--- config.mk ---
export PLATFORM = asap7
export DESIGN_NAME = div_row_sequencer
export DESIGN_NICKNAME = d
export VERILOG_FILES = /design/src/rtl/div_row_sequencer_pkg.sv /design/src/rtl/div_row_sequencer.sv
export SDC_FILE = /design/constraint.sdc
export NUM_CORES = 1
export LEC_CHECK = 0
export ABC_AREA = 1
export BUFFER_PORTS_ARGS = -buffer_cell BUFx4_ASAP7_75t_R
export CAP_MARGIN = 40
export CELL_PAD_IN_SITES_DETAIL_PLACEMENT = 2
export CELL_PAD_IN_SITES_GLOBAL_PLACEMENT = 2
export CORE_ASPECT_RATIO = 0.9
export CORE_MARGIN = 2
export CORE_UTILIZATION = 38
export CORNER = WC
export DETAILED_ROUTE_END_ITERATION = 10
export PLACE_DENSITY = 0.9
export SKIP_CTS_REPAIR_TIMING = 1
export SLEW_MARGIN = 20
export SYNTH_ARGS = -nofsm -noshare
export SYNTH_HDL_FRONTEND = slang
export SYNTH_SLANG_ARGS = --single-unit
--- constraint.sdc ---
# times in ps, capacitances in fF
create_clock -name clk -period 590 [get_ports clk]
set_clock_uncertainty 5 [all_clocks]
set_input_delay 118 -clock clk [delete_from_list [all_inputs] [get_ports clk]]
set_output_delay 118 -clock clk [all_outputs]
set_load 2 [all_outputs]
--- src/rtl/div_row_sequencer_pkg.sv ---
// Shared definitions for the output-normalisation row sequencer.
package div_row_sequencer_pkg;

  localparam int unsigned DEF_VEC_LEN         = 16;
  localparam int unsigned DEF_NUM_W           = 10;
  localparam int unsigned DEF_QUOT_W          = 8;
  localparam int unsigned DEF_MAX_OUTSTANDING = 4;

  typedef enum logic [1:0] {
    ST_IDLE = 2'd0,
    ST_RUN  = 2'd1,
    ST_DONE = 2'd2
  } seq_state_e;

endpackage

--- src/rtl/div_row_sequencer.sv ---
// Normalises one attention output row: feeds each numerator with the shared
// row-sum denominator into the scalar divider, keeping up to MAX_OUTSTANDING
// divides in flight, and gathers the in-order quotients into one packed row.
//
// state | meaning
// IDLE  | waiting for a row; row_rdy_out high
// RUN   | issuing elements to the divider and collecting quotients
// DONE  | full quotient row presented on vec_out until downstream takes it
module div_row_sequencer
  import div_row_sequencer_pkg::*;
#(
  parameter int unsigned VEC_LEN         = DEF_VEC_LEN,
  parameter int unsigned NUM_W           = DEF_NUM_W,
  parameter int unsigned QUOT_W          = DEF_QUOT_W,
  parameter int unsigned MAX_OUTSTANDING = DEF_MAX_OUTSTANDING
) (
  input  logic                      clk,
  input  logic                      rst,
  input  logic                      row_vld_in,
  output logic                      row_rdy_out,
  input  logic [VEC_LEN*NUM_W-1:0]  row_num_in,
  input  logic [NUM_W-1:0]          row_den_in,
  output logic                      div_vld_out,
  input  logic                      div_rdy_in,
  output logic [NUM_W-1:0]          div_num_out,
  output logic [NUM_W-1:0]          div_den_out,
  input  logic                      quot_vld_in,
  output logic                      quot_rdy_out,
  input  logic [QUOT_W-1:0]         quot_in,
  output logic                      vec_vld_out,
  input  logic                      vec_rdy_in,
  output logic [VEC_LEN*QUOT_W-1:0] vec_out,
  output logic                      busy_out
);

  localparam int unsigned CNT_W = $clog2(VEC_LEN + 1);
  localparam int unsigned OUT_W = $clog2(MAX_OUTSTANDING + 1);
  localparam logic [CNT_W-1:0] LAST_CNT = CNT_W'(VEC_LEN);
  localparam logic [OUT_W-1:0] MAX_OUT  = OUT_W'(MAX_OUTSTANDING);

  seq_state_e               state_q, state_d;
  logic [CNT_W-1:0]         iss_q, iss_d;
  logic [CNT_W-1:0]         ret_q, ret_d;
  logic [OUT_W-1:0]         out_q, out_d;
  logic [VEC_LEN*NUM_W-1:0] num_q, num_d;
  logic [NUM_W-1:0]         den_q, den_d;
  logic [VEC_LEN*QUOT_W-1:0] vec_q, vec_d;

  logic             iss_fire;
  logic             ret_fire;
  logic [NUM_W-1:0] num_sel;

  // State, counters and row/quotient registers; reset discards any row in flight.
  always_ff @(posedge clk or negedge rst) begin
    if (!rst) begin
      state_q <= ST_IDLE;
      iss_q   <= '0;
      ret_q   <= '0;
      out_q   <= '0;
      num_q   <= '0;
      den_q   <= '0;
      vec_q   <= '0;
    end else begin
      state_q <= state_d;
      iss_q   <= iss_d;
      ret_q   <= ret_d;
      out_q   <= out_d;
      num_q   <= num_d;
      den_q   <= den_d;
      vec_q   <= vec_d;
    end
  end

  // Select the next element to issue; a mux over legal indices avoids an
  // out-of-range part-select once iss has counted past the last element.
  always_comb begin
    num_sel = '0;
    for (int i = 0; i < VEC_LEN; i++) begin
      if (iss_q == CNT_W'(i)) begin
        num_sel = num_q[i*NUM_W +: NUM_W];
      end
    end
  end

  // Next state: accept a row, track issue/return/credit counts, hand off the row.
  always_comb begin
    state_d = state_q;
    iss_d   = iss_q;
    ret_d   = ret_q;
    out_d   = out_q;
    num_d   = num_q;
    den_d   = den_q;
    vec_d   = vec_q;
    unique case (state_q)
      ST_IDLE: begin
        if (row_vld_in) begin
          state_d = ST_RUN;
          num_d   = row_num_in;
          den_d   = row_den_in;
          iss_d   = '0;
          ret_d   = '0;
          out_d   = '0;
        end
      end
      ST_RUN: begin
        if (iss_fire) begin
          iss_d = iss_q + CNT_W'(1);
        end
        if (ret_fire) begin
          ret_d = ret_q + CNT_W'(1);
          // The divider returns in order, so the slot is simply the return count.
          for (int i = 0; i < VEC_LEN; i++) begin
            if (ret_q == CNT_W'(i)) begin
              vec_d[i*QUOT_W +: QUOT_W] = quot_in;
            end
          end
        end
        // A simultaneous issue and return leaves the credit count unchanged.
        case ({iss_fire, ret_fire})
          2'b10:   out_d = out_q + OUT_W'(1);
          2'b01:   out_d = out_q - OUT_W'(1);
          default: out_d = out_q;
        endcase
        if (ret_d == LAST_CNT) begin
          state_d = ST_DONE;
        end
      end
      ST_DONE: begin
        if (vec_rdy_in) begin
          state_d = ST_IDLE;
        end
      end
      default: state_d = ST_IDLE;
    endcase
  end

  // Outputs and handshake qualifiers, all derived from registered state.
  always_comb begin
    row_rdy_out  = (state_q == ST_IDLE);
    busy_out     = (state_q != ST_IDLE);
    div_vld_out  = (state_q == ST_RUN) && (iss_q < LAST_CNT) && (out_q < MAX_OUT);
    div_num_out  = num_sel;
    div_den_out  = den_q;
    quot_rdy_out = (state_q == ST_RUN) && (ret_q < LAST_CNT);
    vec_vld_out  = (state_q == ST_DONE);
    vec_out      = vec_q;
    iss_fire     = div_vld_out && div_rdy_in;
    ret_fire     = quot_vld_in && quot_rdy_out;
  end

endmodule

==> run metrics, run 1 <==
Power Density=7660 nW/um^2; starting density of the core=38.5%; Die Height=roughly 27 um; Data arrival, critical path=approximately 590 ps; CTS Buf Count=20; I/O Pins=337; first-pass GRT wire length=between 9 and 10 mm; CP required=467 ps; CORE AREA=approximately 600 um^2; Slew headroom=a little over a quarter; Fin. Hold Viols=0; yosys warns=1; Area contributors post-synth=DFFASRHQNx1 51%, NOR2x1 12%, AO21x1 12%, INVx1 4.9%, NAND3x1 3.4%; FF-to-FF End=vec_out[14]; drt total wl=6.75 mm; leakage power=3100 nW; Avg Vias per Cell=6.79; largest family of logic cells by synthesized area=simple AND/OR/NAND/NOR gates; post-layout util=a little under 50%; Max Buffers Root-to-Sink=3; min cycle time layout=slightly above 700 ps; TritonRoute pass-1 iters=4; CTS sink count=313; TritonCTS clock tree=built; Final Setup Violations=10; share of cells above drive strength 1=22.1%; Worst-Skew Late Latency=129 ps; final worst path period share=121%; clock slew seen by the registers of the worst setup and hold paths=24 ps; Max H-tree Level=1; vias in the first global route=16329; Setup WS post-layout=-121 ps; layout overhead on the synthesized area=25.8%; std cell rows=86; Detailed Place HPWL=~5.2 mm; fillcell total=between 3000 and 4000; Adder-Cell Fraction of Synth Area=less than 1%; Reg2Reg Setup Slack=57 ps; HP Class=in2async; antenna-violating nets left=0; #FFs+latches synth=~310; synth unique cells=38; register area share after synthesis=about half; crit path buf inv count=3; Mean Syn Cell Area=0.144 um^2; IO Port Bufs=336; CP max stage delay=86 ps; Slew Limit Fails=0; Crit path depth=10; mean routed wirelength per cell=around 2.7 um; Worst setup SP type=register; DRC viols=0; Mapped Cells=1619; Simple-Gate Fraction of Synth Area=21.8%; setup_tns=-1136 ps; die area=827 um^2; # nets final=around 2400; max_cap viols=0; Root Driver=BUFx8; critical path capture point type=output pin; CP cell instances=BUFx3, AND2x2, BUFx5, NAND3x1, NAND3x1, OAI21x1, NAND3x1, AOI21x1, OAI21x1, BUFx4; status=finished, violations left; post-synthesis xor/xnor area fraction=0.138%; die span in x=30.1 um; maximum fanout along the worst path=18; Worst R2R Path Depth=6; worst setup path class=reg2out; delay-heaviest family, CP=buffers and inverters; worst r2r src=state_q[0]; worst ir drop on vdd=~0.0025 V; failing checks=setup timing; RSZ-0062 raised after global routing=true; DR iter-0 viols=471; worst setup path end=div_num_out[1]; Mapped Area=approximately 230 um^2; fmax=1.41 GHz; ANT cells=0; gr usage total=9.40%; Synth area leader=DFFASRHQNx1; post-synth top area share=about half; pin count of the biggest net entering global routing=82; slowest CP cell=DFFASRHQNx1; grt ovf=0; most used cell, CP=NAND3x1; via count=about 17000; Compound-Gate Fraction of Synth Area=16.8%; RePlAce Congestion=about 0.57; Critical Path Start=iss_q[3]; worst-margin pin slew=236 ps
kinds of logic (layout without fill, tap and decap cells):
kind of cell | after synthesis | after routing
buffers and inverters | 375 | 713
XOR/XNOR | 2 | 2
flip-flops | 313 | 313
adder cells (fa/ha/maj) | 1 | 1
AO/OA/AOI/OAI | 413 | 413
other | 1 | 313
AND/OR/NAND/NOR | 514 | 514
sequential cells by signal, summed over array words and instances, names as in the netlist:
name and count:
div_den_out 10, iss_q 5, num_q 160, out_q 3, ret_q 5, state_q 2, vec_out 128
worst min path at each step:
| stage | end | slack, ps | depth (start not counted) |
|---|---|---|---|
| global placement | out_q[2] | 85 | 1 |
| floorplan | out_q[2] | 81 | 1 |
| global route | vec_out[8] | -0.4 | 2 |
| finish | vec_out[8] | 0.9 | 2 |
| detailed placement | out_q[2] | 87 | 1 |
| CTS | vec_out[14] | -25 | 1 |
final cells by class:
| class | count | area [um^2] | area share [%] |
|---|---|---|---|
| clock buffers | 30 | 7.92 | 2.70 |
| flip-flops and latches | 313 | 119 | 40.5 |
| clock inverters | 6 | 0.539 | 0.184 |
| tie cells | 313 | 13.7 | 4.68 |
| repair buffers | 412 | 42.9 | 14.6 |
| multi-input cells | 930 | 91.2 | 31.1 |
| well taps | 216 | 6.30 | 2.15 |
| inverters | 265 | 11.7 | 3.99 |
synthesized netlist by cell type, drive strengths merged:
| master | number |
|---|---|
| AND2 | 9 |
| AND3 | 28 |
| AND4 | 1 |
| AO21 | 336 |
| AO22 | 2 |
| AO32 | 3 |
| AOI21 | 24 |
| AOI22 | 4 |
| AOI221 | 4 |
| BUF | 110 |
| DFFASRHQN | 313 |
| FA | 1 |
| INV | 265 |
| NAND2 | 49 |
| NAND3 | 50 |
| NOR2 | 327 |
| NOR3 | 23 |
| OA21 | 5 |
| OA211 | 5 |
| OA221 | 1 |
| OAI21 | 28 |
| OAI22 | 1 |
| OR3 | 17 |
| OR4 | 10 |
| TIEHI | 1 |
| XOR2 | 2 |
power breakdown:
group	internal [mW]	leakage, nW	switching [mW]
clock	0.223	178	0.180
sequential	0.695	744	0.138
combinational	0.474	2180	0.531
total	1.39	3100	0.848
metrics by stage:
stage / total power [mW] / instances / instance area, um^2 / setup WS [ps] / hold WS [ps]
2_1_floorplan: 1.53 / 1931 / 246 / 21.5 / 81.1
3_3_place_gp: 1.79 / 2434 / 281 / 8.86 / 84.9
3_5_place_dp: 1.81 / 2434 / 281 / -4.04 / 86.5
4_1_cts: 2.22 / 2470 / 290 / -149 / -24.9
5_1_grt: 2.32 / 2485 / 293 / -148 / -0.376
6_report: 2.24 / 2485 / 293 / -121 / 0.897
placed cells by master, fill, tap and decap left out, types with 3 or more instances in the layout:
cell and count:
NOR2x1 322, NOR2x2 5, AOI21x1 24, AND2x2 8, OR4x1 10, OA211x2 5, AO21x2 12, AOI22x1 4
BUFx2 38, TIEHIx1 313, AND3x1 26, BUFx8 6, NAND3x1 48, OR3x1 17, NOR3x1 22, BUFx16f 20
INVx1 261, INVx3 4, AOI221x1 4, OA21x2 5, BUFx3 8, BUFx5 5, NAND2x1 44, BUFx12f 3
BUFx4f 4, AO21x1 324, NAND2x2 5, BUFx4 334, BUFx6f 17, BUFx10 7, OAI21x1 28, DFFASRHQNx1 313
AO32x1 3
layer usage:
metal / vias up / global-route usage, % / part of all wire (%) / routed length, um
M7: - / 0 / 0 / 0
M6: 0 / 0 / 0 / 0
M5: 0 / 2.82 / 5.3 / 357
M4: 257 / 3.52 / 9.7 / 656
M3: 932 / 19.1 / 48 / 3240
M2: 9645 / 20.6 / 37 / 2500
M1: 6028 / - / - / -
(Power assumes the default switching activity.)
==> run 2: changes to the inputs <==
Settings changed: CORE_ASPECT_RATIO 0.9 to 0.7.
==> run metrics, run 2 (synthesized netlist as in run 1, its figures left out) <==
WHS=1.64 ps (+0.739 ps); CTS Buf Count=19 (-5.0%); Avg Vias per Cell=6.87 (+1.3%); first-pass GRT wire length=10.1 mm (+2.5%); pre-CTS setup slack=-25.0 ps (-21.0 ps); Net Sw Power=0.857 mW (+1.1%); layout overhead on the synthesized area=26.0%; ANT cells=0 (unchanged); commonest non-fill, non-tap cell in the layout=BUFx4; min cycle time layout=706 ps (-4.88 ps); TritonCTS clock tree=built; std cell rows=76 (-12%); Worst setup SP type=register; DRC viols=0 (unchanged); CP max stage delay=107 ps (+21 ps); Biggest register=num_q; status=finished, violations left; RSZ-0062 raised after global routing=true; grt ovf=0 (unchanged); RePlAce Congestion=0.589 (+3.4%); Power Density=7640 nW/um^2 (-0.29%); Net Sw Frac=38.3% (+0.45 points); mean routed wirelength per cell=2.81 um (+3.3%); Fin. Hold Viols=0 (unchanged); CORE AREA=605 um^2 (+0.11%); Worst-Skew Late Latency=129 ps (about the same); Internal Power=1.38 mW (-0.86%); commonest cells after routing, fill and taps aside=332 x BUFx4, 324 x AO21x1, 321 x NOR2x1; Final Setup Violations=10 (unchanged); IO Port Bufs=336 (unchanged); gr usage total=9.64% (+0.24 points); Max Buffers Root-to-Sink=3 (unchanged); via count=16999 (+0.81%); sequential group share of total power=37.2% (about the same); DR iter-0 viols=477 (+1.3%); leakage power=3110 nW (+0.35%); Comb power frac=46.3% (+1.4 points); Layout Cells excl Fill=2474 (-0.44%); # placed instances=2417 (-0.70%); I/O Pins=337 (unchanged); placed inst area=281 um^2 (about the same); Max H-tree Level=1 (unchanged); HP Class=in2async; CP required=467 ps (about the same); worst-margin pin slew=234 ps (-2.40 ps); final worst path period share=120% (-0.83 points); Data arrival, critical path=583 ps (-5 ps); Setup WS post-layout=-116 ps (+4.88 ps); vias in the first global route=16555 (+1.4%); CTS sink count=313 (unchanged); Detailed Place HPWL=5.38 mm (+3.3%); # nets final=2458 (+0.74%); max_cap viols=0 (unchanged); antenna-violating nets left=0 (unchanged); clock slew seen by the registers of the worst setup and hold paths=26 ps (+2 ps); Slew headroom=26.9% (+0.75 points); total power=2.24 mW (-0.13%); worst setup path class=reg2out; CP cell instances=BUFx3, NAND2x2, INVx2, NAND3x1, NAND3x1, OAI21x1, AOI21x1, OAI21x1, NAND3x1, BUFx4; Clk pwr share=16.5% (-1.5 points); most used cell, CP=NAND3x1; Slew Limit Fails=0 (unchanged); die span in x=33.6 um (+12%); Root Driver=BUFx8; Die Height=24.7 um (-10%); slowest CP cell=DFFASRHQNx1; critical path capture point type=output pin; TritonRoute pass-1 iters=4 (unchanged); starting density of the core=38.5% (-0.041 points); share of cells above drive strength 1=23.1% (+1.0 points); failing checks=setup timing; fmax=1.42 GHz (+0.69%); drt total wl=6.94 mm (+2.8%); maximum fanout along the worst path=7 (-11); die area=830 um^2 (+0.35%); delay-heaviest family, CP=simple AND/OR/NAND/NOR gates; Final Cell Area=293 um^2 (+0.16%); max reg flops=160 (unchanged); crit path buf inv count=3 (unchanged); pin count of the biggest net entering global routing=68 (-17%); worst ir drop on vdd=0.00240 V (-5.7%)
run 2: cell count changes in the layout (fill, tap and decap cells not counted), moves of 4 or more:
| cell | previous run | this run |
|---|---|---|
| BUFx16f | 20 | 16 |
| INVx1 | 261 | 256 |
| BUFx6f | 17 | 28 |
| BUFx2 | 38 | 49 |
run 2: layer usage:
layer	track usage, %	wire length, um	vias up
M2	21.3	2480	9639
M6	0	0	0
M3	19.2	3290	1026
M5	3.05	397	0
M4	3.77	776	277
M1	-	-	6057
M7	0	0	-
run 2: metrics by stage:
step	util [%]	setup TNS [ps]
after floorplan	-	0
after global routing	48.5	-1354
final	48.5	-1089
after global placement	46.4	-21.2
after CTS	47.7	-1529
after detailed placement	46.4	-111
run 2: path summary, 6_finish.rpt:
path                           startpoint              to  slack [ps]  depth (start not counted)
max in group asynchronous             rst      num_q[152]         378                          3
setup reg to reg               state_q[0]        out_q[2]          65                         10
hold reg to reg                  out_q[2]        out_q[2]          89                          1
setup / recovery                 iss_q[3]  div_num_out[8]        -116                         10
hold / removal                        rst       num_q[30]           2                          2
min in group clk           row_num_in[23]       num_q[23]          20                          2
run 2: power by group through the flow:
| stage | sequential (mW) | clock [mW] | combinational, mW |
|---|---|---|---|
| after floorplan | 0.812 | 0 | 0.719 |
| after global placement | 0.836 | 0 | 0.974 |
| after detailed placement | 0.840 | 0 | 0.994 |
| after CTS | 0.834 | 0.375 | 0.999 |
| after global routing | 0.844 | 0.390 | 1.09 |
| final | 0.834 | 0.370 | 1.04 |
run 2: cell type report:
| type | count | area [um^2] |
|---|---|---|
| clock buffer | 27 | 6.97 |
| timing repair buffer | 431 | 44.2 |
| tap | 191 | 5.57 |
| tie | 313 | 13.7 |
| fill | 3807 | 312 |
| sequential | 313 | 119 |
| multi-input combinational | 930 | 92.0 |
| clock inverter | 4 | 0.394 |
| inverter | 265 | 11.8 |
run 2: worst register-to-register path: cells and delay by family, from the launching register on:
kind / cells / stage delay [ps]
AOI/OAI and AO/OA: 3 / 85
and+or+nand+nor: 4 / 151
buffers and inverters: 1 / 46
xor gates and xnor gates: 1 / 51
DFF: 1 / 118
adders and majority gates: 1 / 39
==> run 3: changes to the inputs <==
Settings changed: CELL_PAD_IN_SITES_DETAIL_PLACEMENT 2 to not set, CELL_PAD_IN_SITES_GLOBAL_PLACEMENT 2 to not set, CORE_UTILIZATION 38 to 57, PLACE_DENSITY 0.9 to 0.89, RECOVER_POWER set to 100.
==> run metrics, run 3 (synthesized netlist as in run 1, its figures left out) <==
status=finished, violations left; failing checks=slew limit, setup timing; setup_tns=-1019 ps (+69.9 ps); Max H-tree Level=1 (unchanged); die span in x=28.2 um (-16%); # nets final=2444 (-0.57%); TritonCTS clock tree=built; commonest cells after routing, fill and taps aside=329 x BUFx4, 324 x AO21x1, 322 x NOR2x1; vias in the first global route=15010 (-9.3%); HP Class=in2reg; Data arrival, critical path=576 ps (-8 ps); Slew Limit Fails=314 (+314); Worst setup SP type=register; final worst path period share=118% (-1.3 points); placed inst area=278 um^2 (-1.2%); RSZ-0062 raised after global routing=true; post-layout util=71.7% (+23 points); worst ir drop on vdd=0.00378 V (+57%); Worst-Skew Late Latency=122 ps (-7 ps); gr usage total=11.3% (+1.6 points); Slew headroom=-64.9% (-92 points); CTS sink count=313 (unchanged); mean routed wirelength per cell=2.41 um (-14%); wl on M2=1.83 mm (-26%); Setup WS post-layout=-109 ps (+7.57 ps); M3 wire len=2.62 mm (-20%); maximum fanout along the worst path=11 (+4); max_cap viols=0 (unchanged); WHS=27.9 ps (+26.3 ps); Root Driver=BUFx8; Power Density=7620 nW/um^2 (-0.29%); TritonRoute pass-1 iters=4 (unchanged); Die Height=20.9 um (-15%); CTS Buf Count=17 (-2); worst setup path class=reg2out; IO Port Bufs=336 (unchanged); Reg2Reg Setup Slack=25 ps (-40 ps); CORE AREA=403 um^2 (-33%); Biggest register=num_q; critical path capture point type=output pin; Detailed Place HPWL=4.45 mm (-17%); max reg flops=160 (unchanged); antenna-violating nets left=0 (unchanged); std cell rows=62 (-18%); commonest non-fill, non-tap cell in the layout=BUFx4; via count=16779 (-1.3%); clock slew seen by the registers of the worst setup and hold paths=28 ps (+2 ps); pin count of the biggest net entering global routing=91 (+34%); CP required=467 ps (about the same); leakage power=3050 nW (-2.1%); ANT cells=0 (unchanged); Final Cell Area=289 um^2 (-1.4%); M4 wire length=975 um (+26%); drt total wl=5.77 mm (-17%); share of cells above drive strength 1=22.4% (-0.73 points); die area=589 um^2 (-29%); pre-CTS setup slack=-4.97 ps (+20.1 ps); DR iter-0 viols=532 (+12%); Avg Vias per Cell=7.01 (+2.1%); layout overhead on the synthesized area=24.2%; RePlAce Congestion=0.589 (about the same); worst-margin pin slew=528 ps (+294 ps); Max Buffers Root-to-Sink=3 (unchanged); min cycle time layout=699 ps (-7.57 ps); grt ovf=0 (unchanged); Fin. Hold Viols=0 (unchanged); first-pass GRT wire length=8.49 mm (-16%); I/O Pins=337 (unchanged); fmax=1.43 GHz (+1.1%); DRC viols=0 (unchanged); Final Setup Violations=10 (unchanged); starting density of the core=57.7% (+19 points)
run 3: cell count changes in the layout (fill, tap and decap cells not counted), moves of 3 or more:
| cell | before | now |
|---|---|---|
| BUFx3 | 10 | 16 |
| BUFx4 | 332 | 329 |
| BUFx4f | 6 | 2 |
| BUFx5 | 6 | 0 |
| BUFx6f | 28 | 22 |
| NAND2x1 | 43 | 46 |
| NAND2x2 | 6 | 3 |
run 3: metrics by stage:
| stage | power (mW) | cells |
|---|---|---|
| detailed placement | 1.80 | 2335 |
| finish | 2.20 | 2392 |
| CTS | 2.14 | 2363 |
| global route | 2.27 | 2392 |
| floorplan | 1.53 | 1931 |
| global placement | 1.79 | 2335 |
run 3: path summary, 6_finish.rpt:
check	depth (start not counted)	endpoint	from
max in group asynchronous	3	num_q[72]	rst
worst min register to register	1	out_q[2]	out_q[2]
worst max register to register	6	num_q[92]	state_q[1]
worst min-delay path	2	num_q[87]	row_num_in[87]
worst max-delay path	8	div_num_out[0]	iss_q[2]
min in group asynchronous	2	vec_out[77]	rst
run 3: area by class of cell:
class / count / area [um^2]
Clock buffer: 24 / 6.23
Clock inverter: 4 / 0.554
Fill cell: 1852 / 114
Inverter: 265 / 11.8
Multi-Input combinational cell: 930 / 91.8
Sequential cell: 313 / 119
Tap cell: 124 / 3.62
Tie cell: 313 / 13.7
Timing Repair Buffer: 419 / 42.8
run 3: per-layer routing:
| metal | up-vias | global-route usage (%) |
|---|---|---|
| M1 | 6026 | - |
| M2 | 8951 | 26.1 |
| M3 | 1519 | 21.1 |
| M4 | 273 | 5.07 |
| M5 | 6 | 3.41 |
| M6 | 4 | 0 |
| M7 | - | 0 |
run 3: where the power goes:
| group | switching (mW) | internal [mW] | total, mW | leakage (nW) |
|---|---|---|---|---|
| sequential | 0.138 | 0.695 | 0.834 | 744 |
| clock | 0.163 | 0.175 | 0.338 | 138 |
| combinational | 0.531 | 0.497 | 1.03 | 2160 |
run 3: worst max-delay path: stages (launching register included):
cell         delay (ps)
DFFASRHQNx1         106
BUFx2                62
NOR2x1               42
AND3x1               46
BUFx3                44
INVx1                38
OA211x2              60
OAI21x1              13
BUFx4                39
